**src/rtl/img_rom_arbiter.sv**
```systemverilog
// img_rom_arbiter
// Shares one byte-wide, synchronous-read RGB888 image ROM (3 bytes per pixel,
// rows stored bottom-up) between two pixel requesters. A granted request is
// turned into three consecutive byte reads; the assembled pixel is returned
// with a one-cycle acknowledge to the granted port.
//
// Ports
//   clk, rstn            clock, asynchronous active-low reset
//   req0/req1            level requests, held until ack
//   x0/y0, x1/y1         pixel coordinates, sampled at grant
//   ack0/ack1            one-cycle acknowledge; pix_* valid in that cycle
//   pix_r/pix_g/pix_b    returned pixel, held until the next ack
//   mem_addr, mem_rd     ROM byte address and read strobe
//   mem_data             ROM data, valid one cycle after the mem_rd cycle
//   busy                 high whenever the sequencer is not idle
//
// Build option
//   IMG_ARB_BOUNDS_CHECK_EN  out-of-range coordinates skip the ROM reads and
//                            return a zero pixel one cycle after the grant.

module img_rom_arbiter #(
   parameter int unsigned WIDTH  = 32,
   parameter int unsigned HEIGHT = 32,
   parameter int unsigned ADDR_W = 12
) (
   input  logic              clk,
   input  logic              rstn,
   input  logic              req0,
   input  logic              req1,
   input  logic [9:0]        x0,
   input  logic [9:0]        y0,
   input  logic [9:0]        x1,
   input  logic [9:0]        y1,
   output logic              ack0,
   output logic              ack1,
   output logic [7:0]        pix_r,
   output logic [7:0]        pix_g,
   output logic [7:0]        pix_b,
   output logic [ADDR_W-1:0] mem_addr,
   output logic              mem_rd,
   input  logic [7:0]        mem_data,
   output logic              busy
);

   localparam int unsigned COORD_W = 10;
   localparam int unsigned BASE_W  = ADDR_W + 2;
   localparam logic [BASE_W-1:0] ROW_BYTES = BASE_W'(WIDTH * 3);
   localparam logic [BASE_W-1:0] TOP_ROW   = BASE_W'(HEIGHT - 1);

   typedef enum logic [2:0] {
      IDLE,
      RD_R,
      RD_G,
      RD_B,
      WAIT_B,
      ACK
   } state_t;

   state_t state;
   state_t state_next;

   logic              last_port;   // port served by the most recent grant
   logic              port_q;      // port owning the current transaction
   logic [ADDR_W-1:0] base_q;
   logic [7:0]        r_q;
   logic [7:0]        g_q;

   logic               grant;
   logic               grant_port;
   logic               port_d;
   logic               oob;
   logic [COORD_W-1:0] sel_x;
   logic [COORD_W-1:0] sel_y;
   logic [BASE_W-1:0]  base_full;
   logic [ADDR_W-1:0]  base_c;
   logic [ADDR_W-1:0]  addr_d;

   // Round-robin choice and byte address of the candidate pixel.
   // Bottom-up storage: image row y lives at ROM row HEIGHT-1-y.
   always_comb begin
      grant_port = req1;
      if (req0 && req1) begin
         grant_port = ~last_port;
      end
      sel_x     = grant_port ? x1 : x0;
      sel_y     = grant_port ? y1 : y0;
      base_full = ROW_BYTES * (TOP_ROW - BASE_W'(sel_y))
                + BASE_W'(3) * BASE_W'(sel_x);
      base_c    = ADDR_W'(base_full);
   end

`ifdef IMG_ARB_BOUNDS_CHECK_EN
   assign oob = (32'(sel_x) >= WIDTH) || (32'(sel_y) >= HEIGHT);
`else
   assign oob = 1'b0;
`endif

   // State register.
   always_ff @(posedge clk or negedge rstn) begin
      if (!rstn) begin
         state <= IDLE;
      end else begin
         state <= state_next;
      end
   end

   // Next-state logic; arbitration happens only in IDLE.
   always_comb begin
      state_next = state;
      grant      = 1'b0;
      case (state)
         IDLE: begin
            if (req0 || req1) begin
               grant      = 1'b1;
               state_next = oob ? ACK : RD_R;
            end
         end
         RD_R:    state_next = RD_G;
         RD_G:    state_next = RD_B;
         RD_B:    state_next = WAIT_B;
         WAIT_B:  state_next = ACK;
         ACK:     state_next = IDLE;
         default: state_next = IDLE;
      endcase
   end

   // Outputs are registered from the next state so that they line up with
   // the state they belong to; mem_addr holds outside the read states.
   always_comb begin
      port_d = grant ? grant_port : port_q;
      case (state_next)
         RD_R:    addr_d = base_c;
         RD_G:    addr_d = base_q + ADDR_W'(1);
         RD_B:    addr_d = base_q + ADDR_W'(2);
         default: addr_d = mem_addr;
      endcase
   end

   // Datapath and registered outputs.
   always_ff @(posedge clk or negedge rstn) begin
      if (!rstn) begin
         last_port <= 1'b1;
         port_q    <= 1'b0;
         base_q    <= '0;
         r_q       <= '0;
         g_q       <= '0;
         pix_r     <= '0;
         pix_g     <= '0;
         pix_b     <= '0;
         mem_addr  <= '0;
         mem_rd    <= 1'b0;
         ack0      <= 1'b0;
         ack1      <= 1'b0;
         busy      <= 1'b0;
      end else begin
         if (grant) begin
            last_port <= grant_port;
            port_q    <= grant_port;
            base_q    <= base_c;
         end
         // Read data trails the strobe by one cycle.
         if (state == RD_G) begin
            r_q <= mem_data;
         end
         if (state == RD_B) begin
            g_q <= mem_data;
         end
         if (state == WAIT_B) begin
            pix_r <= r_q;
            pix_g <= g_q;
            pix_b <= mem_data;
         end else if (grant && oob) begin
            pix_r <= '0;
            pix_g <= '0;
            pix_b <= '0;
         end
         mem_rd   <= (state_next == RD_R) || (state_next == RD_G) ||
                     (state_next == RD_B);
         mem_addr <= addr_d;
         ack0     <= (state_next == ACK) && !port_d;
         ack1     <= (state_next == ACK) && port_d;
         busy     <= (state_next != IDLE);
      end
   end

endmodule

```
**config.mk**
```make
export PLATFORM = ihp-sg13g2
export DESIGN_NAME = img_rom_arbiter
export DESIGN_NICKNAME = d
export VERILOG_FILES = /design/src/rtl/img_rom_arbiter.sv
export SDC_FILE = /design/constraint.sdc
export NUM_CORES = 1
export LEC_CHECK = 0
export BUFFER_PORTS_ARGS = -buffer_cell sg13g2_buf_2
export CORE_AREA = 17 17 202 113
export CTS_CLUSTER_DIAMETER = 120
export DETAILED_ROUTE_END_ITERATION = 8
export DIE_AREA = 0 0 219 130
export PLACE_DENSITY = 0.73
export SKIP_CTS_REPAIR_TIMING = 1
export SYNTH_ARGS = -nofsm -noshare
export SYNTH_HDL_FRONTEND = slang
export SYNTH_SLANG_ARGS = --single-unit
```
**constraint.sdc**
```tcl
create_clock -name clk -period 2.6 [get_ports clk]
set_input_delay 0.39 -clock clk [delete_from_list [all_inputs] [get_ports clk]]
set_output_delay 0.39 -clock clk [all_outputs]
set_load 0.02 [all_outputs]
```
Word-level counts from Yosys, hierarchy flattened
Cells that the tools add are included.
{"block": "word_totals", "wordCells": 51, "ff_bits": 73}
{"block": "classes", "reduce_logical": 10, "add_sub_neg": 4, "n_mux": 12, "bitwise_logic": 1, "eq_ne": 8, "n_mul": 2}
{"op": "12-bit case mux with 3 select lines", "n": 1}
{"op": "8-bit two-way mux", "n": 3}
{"op": "10-bit two-way mux", "n": 2}
{"op": "3-bit case mux with 5 select lines", "n": 1}
{"op": "2-bit by 14-bit multiplier with 7-bit output, first input constant", "n": 1}
{"op": "12-bit by 1-bit adder with 12-bit output, second input constant", "n": 1}
{"op": "12-bit adder", "n": 1}
{"op": "12-bit by 2-bit adder with 12-bit output, second input constant", "n": 1}
{"op": "3-bit by 2-bit == test with 1-bit output, second input constant", "n": 4}
{"op": "2-bit by 10-bit multiplier with 12-bit output, first input constant", "n": 1}
{"op": "5-bit by 10-bit subtractor with 11-bit output, first input constant", "n": 1}
{"op": "3-bit by 1-bit == test with 1-bit output, second input constant", "n": 2}
{"op": "3-bit == test, second input constant", "n": 2}
{"op": "3-bit nonzero test", "n": 2}
{"op": "1-bit two-way mux", "n": 4}
{"op": "1-bit logical AND", "n": 3}
{"op": "3-bit logical NOT", "n": 1}
{"op": "1-bit logical OR", "n": 3}
{"op": "3-bit two-way mux", "n": 1}
{"op": "1-bit logical NOT", "n": 1}
{"op": "1-bit NOT", "n": 1}

Longest topological paths before layout
Gate-level depths: netlist of run 1.
{"block": "depth", "word_depth": 7, "mapped_depth": 15, "depth_no_buf": 11}

Worst setup path after synthesis of run 1
OpenSTA, ideal clock, no wires.
{"block": "synth_path", "path_type": "input to register", "from": "input port req0", "to": "register mem_addr[11]", "arrival_time_ps": 2007, "n_path_buf": 3, "path_stages": 13, "slack_ps": 473, "path_cell_list": "nor2b_2 > buf_8 > buf_8 > o21ai_1 > nand4_1 > a21o_1 > a221oi_1 > a21o_2 > a22oi_1 > and2_1 > buf_4 > mux2_1 > and4_1"}
{"block": "synth_via", "elab_chain_cells": 7, "word_cells_on_any_way": 16, "classes_between": "add/sub: 2; mul: 2; eq/ne: 3; mux: 6; reduce/logical: 3"}
{"element": "start, declared", "line_no": "28", "rtl": "input logic req0,"}
{"element": "1-bit logical AND", "line_no": "82", "rtl": "if (req0 && req1) begin"}
{"element": "1-bit two-way mux", "line_no": "82"}
{"element": "10-bit two-way mux", "line_no": "86", "rtl": "sel_y = grant_port ? y1 : y0;"}
{"element": "5-bit by 10-bit subtractor with 11-bit output", "line_no": "87", "rtl": "base_full = ROW_BYTES * (TOP_ROW - BASE_W'(sel_y))"}
{"element": "2-bit by 14-bit multiplier with 7-bit output", "line_no": "87"}
{"element": "12-bit adder", "line_no": "88", "rtl": "+ BASE_W'(3) * BASE_W'(sel_x);"}
{"element": "12-bit case mux with 3 select lines", "line_no": "131", "rtl": "case (state_next)"}
{"element": "end signal, assigned", "line_no": "179", "rtl": "mem_addr <= addr_d;"}
{"element": "end, declared", "line_no": "39", "rtl": "output logic [ADDR_W-1:0] mem_addr,"}
Parallel ways exist; a longest one is shown, timed or not.
A chain may end at the register's enable or synchronous reset.

Worst setup path after layout of run 1
{"block": "layout_path", "from": "register last_port", "to": "register mem_addr[11]"}
{"block": "layout_via", "elab_chain_cells": 7, "word_cells_on_any_way": 9, "classes_between": "add/sub: 2; mul: 2; mux: 4; bitwise: 1"}
{"element": "start, declared", "line_no": "62", "rtl": "logic last_port;"}
{"element": "start signal, assigned", "line_no": "157", "rtl": "last_port <= grant_port;"}
{"element": "1-bit NOT (*)", "line_no": "83", "rtl": "grant_port = ~last_port;"}
{"element": "1-bit two-way mux (*)", "line_no": "82"}
{"element": "10-bit two-way mux", "line_no": "86"}
{"element": "5-bit by 10-bit subtractor with 11-bit output", "line_no": "87"}
{"element": "2-bit by 14-bit multiplier with 7-bit output", "line_no": "87"}
{"element": "12-bit adder (*)", "line_no": "88"}
{"element": "12-bit case mux with 3 select lines (*)", "line_no": "131"}
Mark *: on every way between the ends. The rest lies on a longest branch, timed or not.

==> results of run 1 <==
flip-flops by register name, summed over array words and instances, names as in the netlist:
| signal | cells |
|---|---|
| mem_rd | 1 |
| ack0 | 1 |
| state | 3 |
| pix_r | 8 |
| ack1 | 1 |
| pix_b | 8 |
| g_q | 8 |
| mem_addr | 12 |
| last_port | 1 |
| port_q | 1 |
| busy | 1 |
| pix_g | 8 |
| base_q | 12 |
| r_q | 8 |
worst paths after layout:
check	from	end	slack (ns)	cells past startpoint
max reg2reg	last_port	mem_addr[11]	0.31	13
max	last_port	mem_addr[11]	0.31	13
max in group asynchronous	rstn	mem_rd	1.53	4
min reg2reg	port_q	ack0	0.27	1
min in group asynchronous	rstn	busy	0.34	1
min	port_q	ack0	0.27	1
layout make-up:
type | instances | area (µm²)
clock buffers | 17 | 749
clock inverters | 7 | 38.1
fillers | 885 | 6790
inverters | 17 | 94.3
multi-input cells | 387 | 4390
flip-flops and latches | 73 | 3580
repair buffers | 128 | 1090
synth_stat cells:
cell type	count	area, µm²
buf_1	16	116
or2_1	3	27.2
and2_1	15	136
mux2_2	1	20.0
nor3_1	6	54.4
a22oi_1	12	130
xor2_1	9	131
a21oi_1	42	381
nor2b_1	10	90.7
a21o_2	1	14.5
nand3_1	18	163
nor4_2	1	21.8
buf_8	4	94.3
inv_2	1	7.26
xnor2_1	22	319
nor4_1	4	43.5
o21ai_1	40	363
nor2_2	1	10.9
buf_2	8	72.6
mux2_1	60	1090
or3_1	4	50.8
buf_4	4	58.1
a21oi_2	1	14.5
inv_1	16	87.1
mux4_1	1	38.1
a221oi_1	11	160
nand2_1	35	254
nand3b_1	7	88.9
dfrbpq_1	73	3580
and4_1	2	29.0
nand4_1	6	65.3
a21o_1	12	152
nand2b_1	14	127
nor2_1	39	283
nor2b_2	1	12.7
nand2b_2	1	14.5
and3_1	8	102
power breakdown:
part           internal, mW  switching, mW  total, mW
combinational         0.871           1.01       1.89
sequential             2.31          0.211       2.52
clock                 0.927          0.380       1.31
per-stage QoR:
stage / instances / total power [mW] / hold slack (ns)
2_1_floorplan: 509 / 3.85 / 0.244
3_3_place_gp: 605 / 4.36 / 0.266
3_5_place_dp: 605 / 4.41 / 0.270
4_1_cts: 629 / 5.74 / 0.277
5_1_grt: 629 / 6.00 / 0.287
6_report: 629 / 5.71 / 0.271
routing by layer:
metal,vias to the layer above,global-route usage,part of all wire
Metal5,-,0,0
Metal4,0,0,0.015
Metal3,58,0.128,0.47
Metal2,1841,0.176,0.51
Metal1,2083,-,-
cell families after synthesis:
kind of cell | Yosys count | synth area share
AOI/OAI and AO/OA | 119 | 0.145
muxes | 62 | 0.137
buffers and inverters | 49 | 0.0518
DFF | 73 | 0.426
xor gates and xnor gates | 31 | 0.0536
and+or+nand+nor | 175 | 0.188
worst max-delay path, stage by stage (launching register included):
cell,delay [ns]
dfrbpq_1,0.21
nand2b_2,0.14
buf_1,0.18
buf_1,0.16
a21oi_1,0.09
nor4_1,0.25
or3_1,0.19
nand2_1,0.07
xnor2_1,0.17
nand2_1,0.11
a21o_1,0.14
and2_1,0.15
mux2_1,0.17
and4_1,0.15
==> impl_metrics.yaml, run 1 <==
status:
  outcome: "finished with violations"
  violations: "max-fanout violations"
sta:
  tightest_slew_ns: 0.410
  period_share: 0.881
  hold_viol_final: 0
  max_freq_mhz: 436
  drv_fanout: 1
  setup_ws_ns: 0.308
  drv_slew: 0
  period_needed_ns: 2.29
  fin_skew_ns: 0.00548
  setup_violations: 0
  relSlewSlack: 0.836
  setup_tns_ns: 0
  rsz0062_at_grt: "no"
detailed_routing:
  drt_first_pass_iters: 4
  wl_metal4_um: 246
  route.metal3.wl_um: 7600
  drt_iter0_markers: 214
  drtAntennaViolNets: 0
  wl_per_cell_um: 25.6
  wirelength_um: 16100
  via_count: 3982
  wl_metal2_um: 8270
  drc_errors: 0
  viasPerCell: 6.33
clocking:
  clockBufferDepth: 2
  path_clk_slew_ns: 0.03
  clk_latency_ns: 0.29
  clock-sinks: 73
  cts_max_level: 4
  clock-root-buffer: "buf_8"
  cts_tree: "built"
  cts_made_buffers: 17
synthesis:
  syn_nets: 561
  synthCells: 509
  syn-cell-area_um2: 8400
  yosys_warnings: 1
  synth.avg_cell_area_um2: 16.5
  ys_seq_area_frac: 0.426
  synth.distinct_cells: 37
  synth-seq-cells: 73
place:
  numPortBuffers: 85
  postPlaceCellArea_um2: 9140
  gp_congestion: 0.524
  preCtsSetupSlack_ns: 0.122
  hpwl_um: 12700
floorplanning:
  core_um2: 16700
  row_count: 24
  num_tap_cells: 0
  die_height_um: 130
  dieArea_um2: 28500
  ios: 92
  initial_core_util: 0.502
  fp.dieW_um: 219
grt:
  antenna_found_initial: 0
  grt_usage: 0.0749
  grt_pass1_wl_um: 25500
  grt_remaining_overflow: 0
  grt_max_degree: 17
  grt_pass1_vias: 4138
power:
  power_leakage_nw: 491
  power_density_nw_per_um2: 575
  ir_worst_vdd_v: 0.00875
critical_path:
  cp-end-kind: "flop"
  crit_required_ns: 2.77
  critPathKind: "reg2reg"
  critPathLaunchType: "flop"
  path_max_fanout: 8
  arrival_ns: 2.46
layout:
  final_area_um2: 9930
  nets: 676
  fin_util: 0.594
  final_common_cell: "buf_2"
  syn2layout_area_growth_pct: 18.3
  diodes: 0
  drive_above_1_share: 0.178
  final_cell_mix: "87 x buf_2, 73 x dfrbpq_1, 60 x mux2_1"
job:
  cap_viol_max_count: 0
min_path:
  min_path_type: "reg2reg"
No activity file was read; power rests on OpenSTA's default activity.
==> run 2: changes to the inputs <==
==> constraint.sdc (replaced) <==
create_clock -name clk -period 2.84 [get_ports clk]
set_input_delay 0.426 -clock clk [delete_from_list [all_inputs] [get_ports clk]]
set_output_delay 0.426 -clock clk [all_outputs]
set_load 0.02 [all_outputs]
==> impl_metrics.yaml, run 2 (same netlist as run 1, synthesis figures left out) <==
detailed_routing:
  wl_per_cell_um: 25.6
  viasPerCell: 6.32
  wirelength_um: 16000
  via_count: 3951
  drt_iter0_markers: 162
  drc_errors: 0
  drt_first_pass_iters: 4
  drtAntennaViolNets: 0
place:
  postPlaceCellArea_um2: 9120
  hpwl_um: 12600
  gp_congestion: 0.529
  place_inst: 601
  numPortBuffers: 85
clocking:
  clock-sinks: 73
  cts_tree: "built"
  clockBufferDepth: 2
  cts_max_level: 4
  cts_made_buffers: 17
  clk_latency_ns: 0.29
  path_clk_slew_ns: 0.03
  clock-root-buffer: "buf_8"
sta:
  drv_slew: 0
  setup_tns_ns: 0
  hold_viol_final: 0
  relSlewSlack: 0.817
  tightest_slew_ns: 0.459
  rsz0062_at_grt: "no"
  max_freq_mhz: 438
  period_share: 0.805
  setup_violations: 0
  fin_skew_ns: 0.00899
  drv_fanout: 1
  period_needed_ns: 2.29
critical_path:
  path_buf_inv: 1
  critPathKind: "reg2reg"
  r2r_slack_ns: 0.55
  critPathLaunchType: "flop"
  crit_family: "simple AND/OR/NAND/NOR gates"
  crit_required_ns: 3.01
  path_max_fanout: 8
  path_cells: "nand2b_2, buf_4, nand3_1, nand2_1, mux4_1, xnor2_1, a221oi_1, a21o_2, a22oi_1, and2_1, mux2_1, and4_1"
  arrival_ns: 2.45
  critPathMaxStageDelay_ns: 0.26
  r2r_end: "mem_addr[11]"
  r2r-start: "last_port"
  cpMaxStageDelayCell: "a221oi_1"
  cp-end-kind: "flop"
  rr_worst_depth: 12
power:
  power_leakage_nw: 498
  power_density_nw_per_um2: 527
  ir_worst_vdd_v: 0.00594
layout:
  fill_cells: 862
  biggestRegsByFlops: "base_q x12, mem_addr x12"
  drive_above_1_share: 0.181
  final_cell_mix: "87 x buf_2, 73 x dfrbpq_1, 60 x mux2_1"
  final_area_um2: 9910
  syn2layout_area_growth_pct: 18.0
  nets: 672
  final_common_cell: "buf_2"
  diodes: 0
  finalNonFillerCells: 625
grt:
  antenna_found_initial: 0
  grt_usage: 0.0752
  grt_max_degree: 17
  grt_remaining_overflow: 0
  grt_pass1_wl_um: 25700
  grt_pass1_vias: 4155
min_path:
  min_path_cells: 1
  hold_path_end: "ack0"
  min_path_type: "reg2reg"
  hp-start: "port_q"
status:
  violations: "max-fanout violations"
  outcome: "finished with violations"
floorplanning:
  die_height_um: 130
  num_tap_cells: 0
  initial_core_util: 0.502
  ios: 92
  dieArea_um2: 28500
  row_count: 24
  fp.dieW_um: 219
  core_um2: 16700
job:
  cap_viol_max_count: 0
-- run 2: cell types whose count changed in the layout (fill, tap and decap cells not counted) --
cell	delta
buf_1	-5
buf_4	+1
-- run 2: area by class of cell --
class	instances	area, µm²	share of cell area
clock inverters	7	38.1	0.00384
clock buffers	17	749	0.0756
inverters	17	94.3	0.00952
flip-flops and latches	73	3580	0.361
multi-input cells	387	4390	0.443
repair buffers	124	1070	0.107
-- run 2: metal layers --
layer / up-vias / part of all wire / routed length, µm / global-route usage
Metal2: 1811 / 0.52 / 8290 / 0.180
Metal5: - / 0 / 0 / 0
Metal3: 65 / 0.47 / 7440 / 0.126
Metal4: 0 / 0.015 / 236 / 0
Metal1: 2075 / - / - / -
-- run 2: how the worst max path moves through the flow --
stage                     startpoint            to  slack (ns)  cells after the start
after floorplan                 req0  mem_addr[11]        0.68                     13
after global placement          req0  mem_addr[11]        0.37                     13
after detailed placement        req0  mem_addr[11]        0.31                     13
after CTS                  last_port  mem_addr[11]        0.54                     12
after global routing       last_port  mem_addr[11]        0.33                     12
final                      last_port  mem_addr[11]        0.55                     12
-- run 2: through the flow --
| step | utilization | hold slack [ns] | power, mW | worst slack [ns] |
|---|---|---|---|---|
| 6_report | 0.593 | 0.271 | 5.22 | 0.554 |
| 5_1_grt | 0.593 | 0.293 | 5.51 | 0.334 |
| 4_1_cts | 0.593 | 0.275 | 5.26 | 0.539 |
| 3_5_place_dp | 0.546 | 0.267 | 4.04 | 0.306 |
| 3_3_place_gp | 0.546 | 0.262 | 3.99 | 0.365 |
| 2_1_floorplan | - | 0.244 | 3.53 | 0.677 |
-- run 2: report_power, final --
group | internal, mW | total [mW] | switching, mW
registers | 2.11 | 2.30 | 0.193
clock network | 0.849 | 1.20 | 0.348
logic | 0.794 | 1.72 | 0.925
==> run 3: changes to the inputs <==
--- a/config.mk
+++ b/config.mk
@@ -5,12 +5,13 @@
 export SDC_FILE = /design/constraint.sdc
 export NUM_CORES = 1
 export LEC_CHECK = 0
+export ABC_AREA = 1
 export BUFFER_PORTS_ARGS = -buffer_cell sg13g2_buf_2
-export CORE_AREA = 17 17 202 113
+export CORE_AREA = 17 17 190 107
 export CTS_CLUSTER_DIAMETER = 120
 export DETAILED_ROUTE_END_ITERATION = 8
-export DIE_AREA = 0 0 219 130
-export PLACE_DENSITY = 0.73
+export DIE_AREA = 0 0 207 124
+export PLACE_DENSITY = 0.77
 export SKIP_CTS_REPAIR_TIMING = 1
 export SYNTH_ARGS = -nofsm -noshare
 export SYNTH_HDL_FRONTEND = slang
==> constraint.sdc (replaced) <==
create_clock -name clk -period 1.95 [get_ports clk]
set_input_delay 0.2925 -clock clk [delete_from_list [all_inputs] [get_ports clk]]
set_output_delay 0.2925 -clock clk [all_outputs]
set_load 0.02 [all_outputs]
==> impl_metrics.yaml, run 3 <==
status:
  outcome: "finished with violations"
  violations: "max-fanout violations"
floorplanning:
  dieArea_um2: 25700
  ios: 92
  fp.dieW_um: 207
  die_height_um: 124
  num_tap_cells: 0
  initial_core_util: 0.493
  row_count: 23
  core_um2: 15000
critical_path:
  cp-startpoint: "last_port"
  cp-end-kind: "flop"
  crit_path_end: "mem_addr[10]"
  r2r-start: "last_port"
  r2r_slack_ns: 0.03
  critPathKind: "reg2reg"
  rr_worst_depth: 14
  critPathLaunchType: "flop"
  r2r_end: "mem_addr[10]"
  arrival_ns: 2.09
  crit_required_ns: 2.11
  path_max_fanout: 8
synthesis:
  synth.most_common_cell: "nand2_1"
  ys_seq_area_frac: 0.484
  yosys_warnings: 1
  syn-cell-area_um2: 7390
  synthTopCellsByArea: "dfrbpq_1 48%, nand2_1 8.4%, o21ai_1 7.0%"
  synth-seq-cells: 73
  synth.distinct_cells: 26
  syn_nets: 538
  synth.avg_cell_area_um2: 15.2
  yosys.area.top_type: "dfrbpq_1"
  synthFlopType: "dfrbpq_1"
  synth_top_area_share: 0.484
  synthCells: 486
  synth_commonest_cells: "85 x nand2_1, 73 x dfrbpq_1, 57 x o21ai_1"
layout:
  finalNonFillerCells: 666
  multi_input_area_um2: 3340
  final_area_um2: 9460
  seqCellArea_um2: 3580
  nets: 713
  diodes: 0
  drive_above_1_share: 0.201
  final_cell_mix: "91 x buf_2, 82 x nand2_1, 82 x buf_1"
  biggestRegsByFlops: "base_q x12, mem_addr x12"
  syn2layout_area_growth_pct: 28.0
  fill_cells: 770
  final_common_cell: "buf_2"
place:
  gp_congestion: 0.544
  hpwl_um: 12500
  place_inst: 638
  numPortBuffers: 85
  postPlaceCellArea_um2: 8620
power:
  power_leakage_nw: 414
  power_density_nw_per_um2: 843
  ir_worst_vdd_v: 0.0114
detailed_routing:
  route.metal3.wl_um: 7700
  wl_per_cell_um: 23.1
  drt_first_pass_iters: 4
  wirelength_um: 15400
  via_count: 3619
  drtAntennaViolNets: 0
  wl_metal2_um: 7520
  wl_metal4_um: 184
  drc_errors: 0
  viasPerCell: 5.43
  drt_iter0_markers: 192
clocking:
  clockBufferDepth: 2
  clock-sinks: 73
  clk_latency_ns: 0.29
  clock-root-buffer: "buf_8"
  cts_max_level: 4
  cts_tree: "built"
  path_clk_slew_ns: 0.03
  cts_made_buffers: 17
grt:
  antenna_found_initial: 0
  grt_max_degree: 17
  grt_usage: 0.0822
  grt_pass1_wl_um: 24600
  grt_pass1_vias: 3925
  grt_remaining_overflow: 0
sta:
  tightest_slew_ns: 0.289
  period_needed_ns: 1.92
  setup_violations: 0
  period_share: 0.985
  hold_viol_final: 0
  relSlewSlack: 0.885
  rsz0062_at_grt: "yes"
  holdWs_ns: 0.201
  drv_fanout: 1
  max_freq_mhz: 520
  drv_slew: 0
  fin_skew_ns: 0.0104
min_path:
  min_path_type: "in2reg"
job:
  cap_viol_max_count: 0
run 3: how the worst min path moves through the flow:
stage	from	end	slack (ns)	cells past startpoint
final	mem_data[3]	r_q[3]	0.20	3
after global routing	mem_data[3]	r_q[3]	0.19	3
after CTS	mem_data[3]	r_q[3]	0.19	3
after detailed placement	port_q	ack0	0.26	1
after global placement	port_q	ack0	0.26	1
after floorplan	port_q	ack0	0.24	1
run 3: cell families (layout without fill, tap and decap cells):
group | Yosys count | in the layout | synth area share
compound gates | 101 | 101 | 0.134
mux | 17 | 17 | 0.0418
xor+xnor | 32 | 32 | 0.0629
simple gates | 194 | 194 | 0.211
flops | 73 | 73 | 0.484
buf+inv | 69 | 249 | 0.0661
run 3: cell type report:
class,instances,share of cell area
clock buffer,17,0.0792
clock inverter,7,0.00403
inverter,49,0.0290
multi-input combinational,344,0.353
sequential,73,0.378
timing repair buffer,176,0.157
run 3: metal layers:
| layer | vias to the layer above | track usage | part of all wire |
|---|---|---|---|
| Metal4 | 0 | 0 | 0.012 |
| Metal3 | 54 | 0.152 | 0.50 |
| Metal2 | 1564 | 0.179 | 0.49 |
| Metal5 | - | 0 | 0 |
| Metal1 | 2001 | - | - |
run 3: metrics by stage:
stage | util | setup WS (ns) | setup TNS, ns | total power [mW]
3_3_place_gp | 0.576 | -0.0969 | -0.393 | 6.08
3_5_place_dp | 0.576 | -0.166 | -0.824 | 6.20
4_1_cts | 0.628 | -0.0268 | -0.0268 | 7.97
6_report | 0.631 | 0.0283 | 0 | 7.97
2_1_floorplan | - | -0.0364 | -0.101 | 5.16
5_1_grt | 0.631 | -0.178 | -1.02 | 8.44
run 3: where the power goes:
| part | switching [mW] | internal [mW] | total, mW |
|---|---|---|---|
| Sequential | 0.261 | 3.07 | 3.33 |
| Clock | 0.499 | 1.24 | 1.73 |
| Combinational | 1.72 | 1.19 | 2.91 |
| Total | 2.48 | 5.50 | 7.97 |
run 3: critical path, stage by stage (launching register included):
cell and delay, ns:
dfrbpq_2 0.19, inv_4 0.03, nand2_2 0.03, nand2_2 0.11, buf_8 0.12, buf_8 0.08, o21ai_1 0.20, nor2_1 0.08
o21ai_1 0.17, xor2_1 0.17, xnor2_1 0.13, xor2_1 0.17, xor2_1 0.17, nand2_1 0.07, a22oi_1 0.08
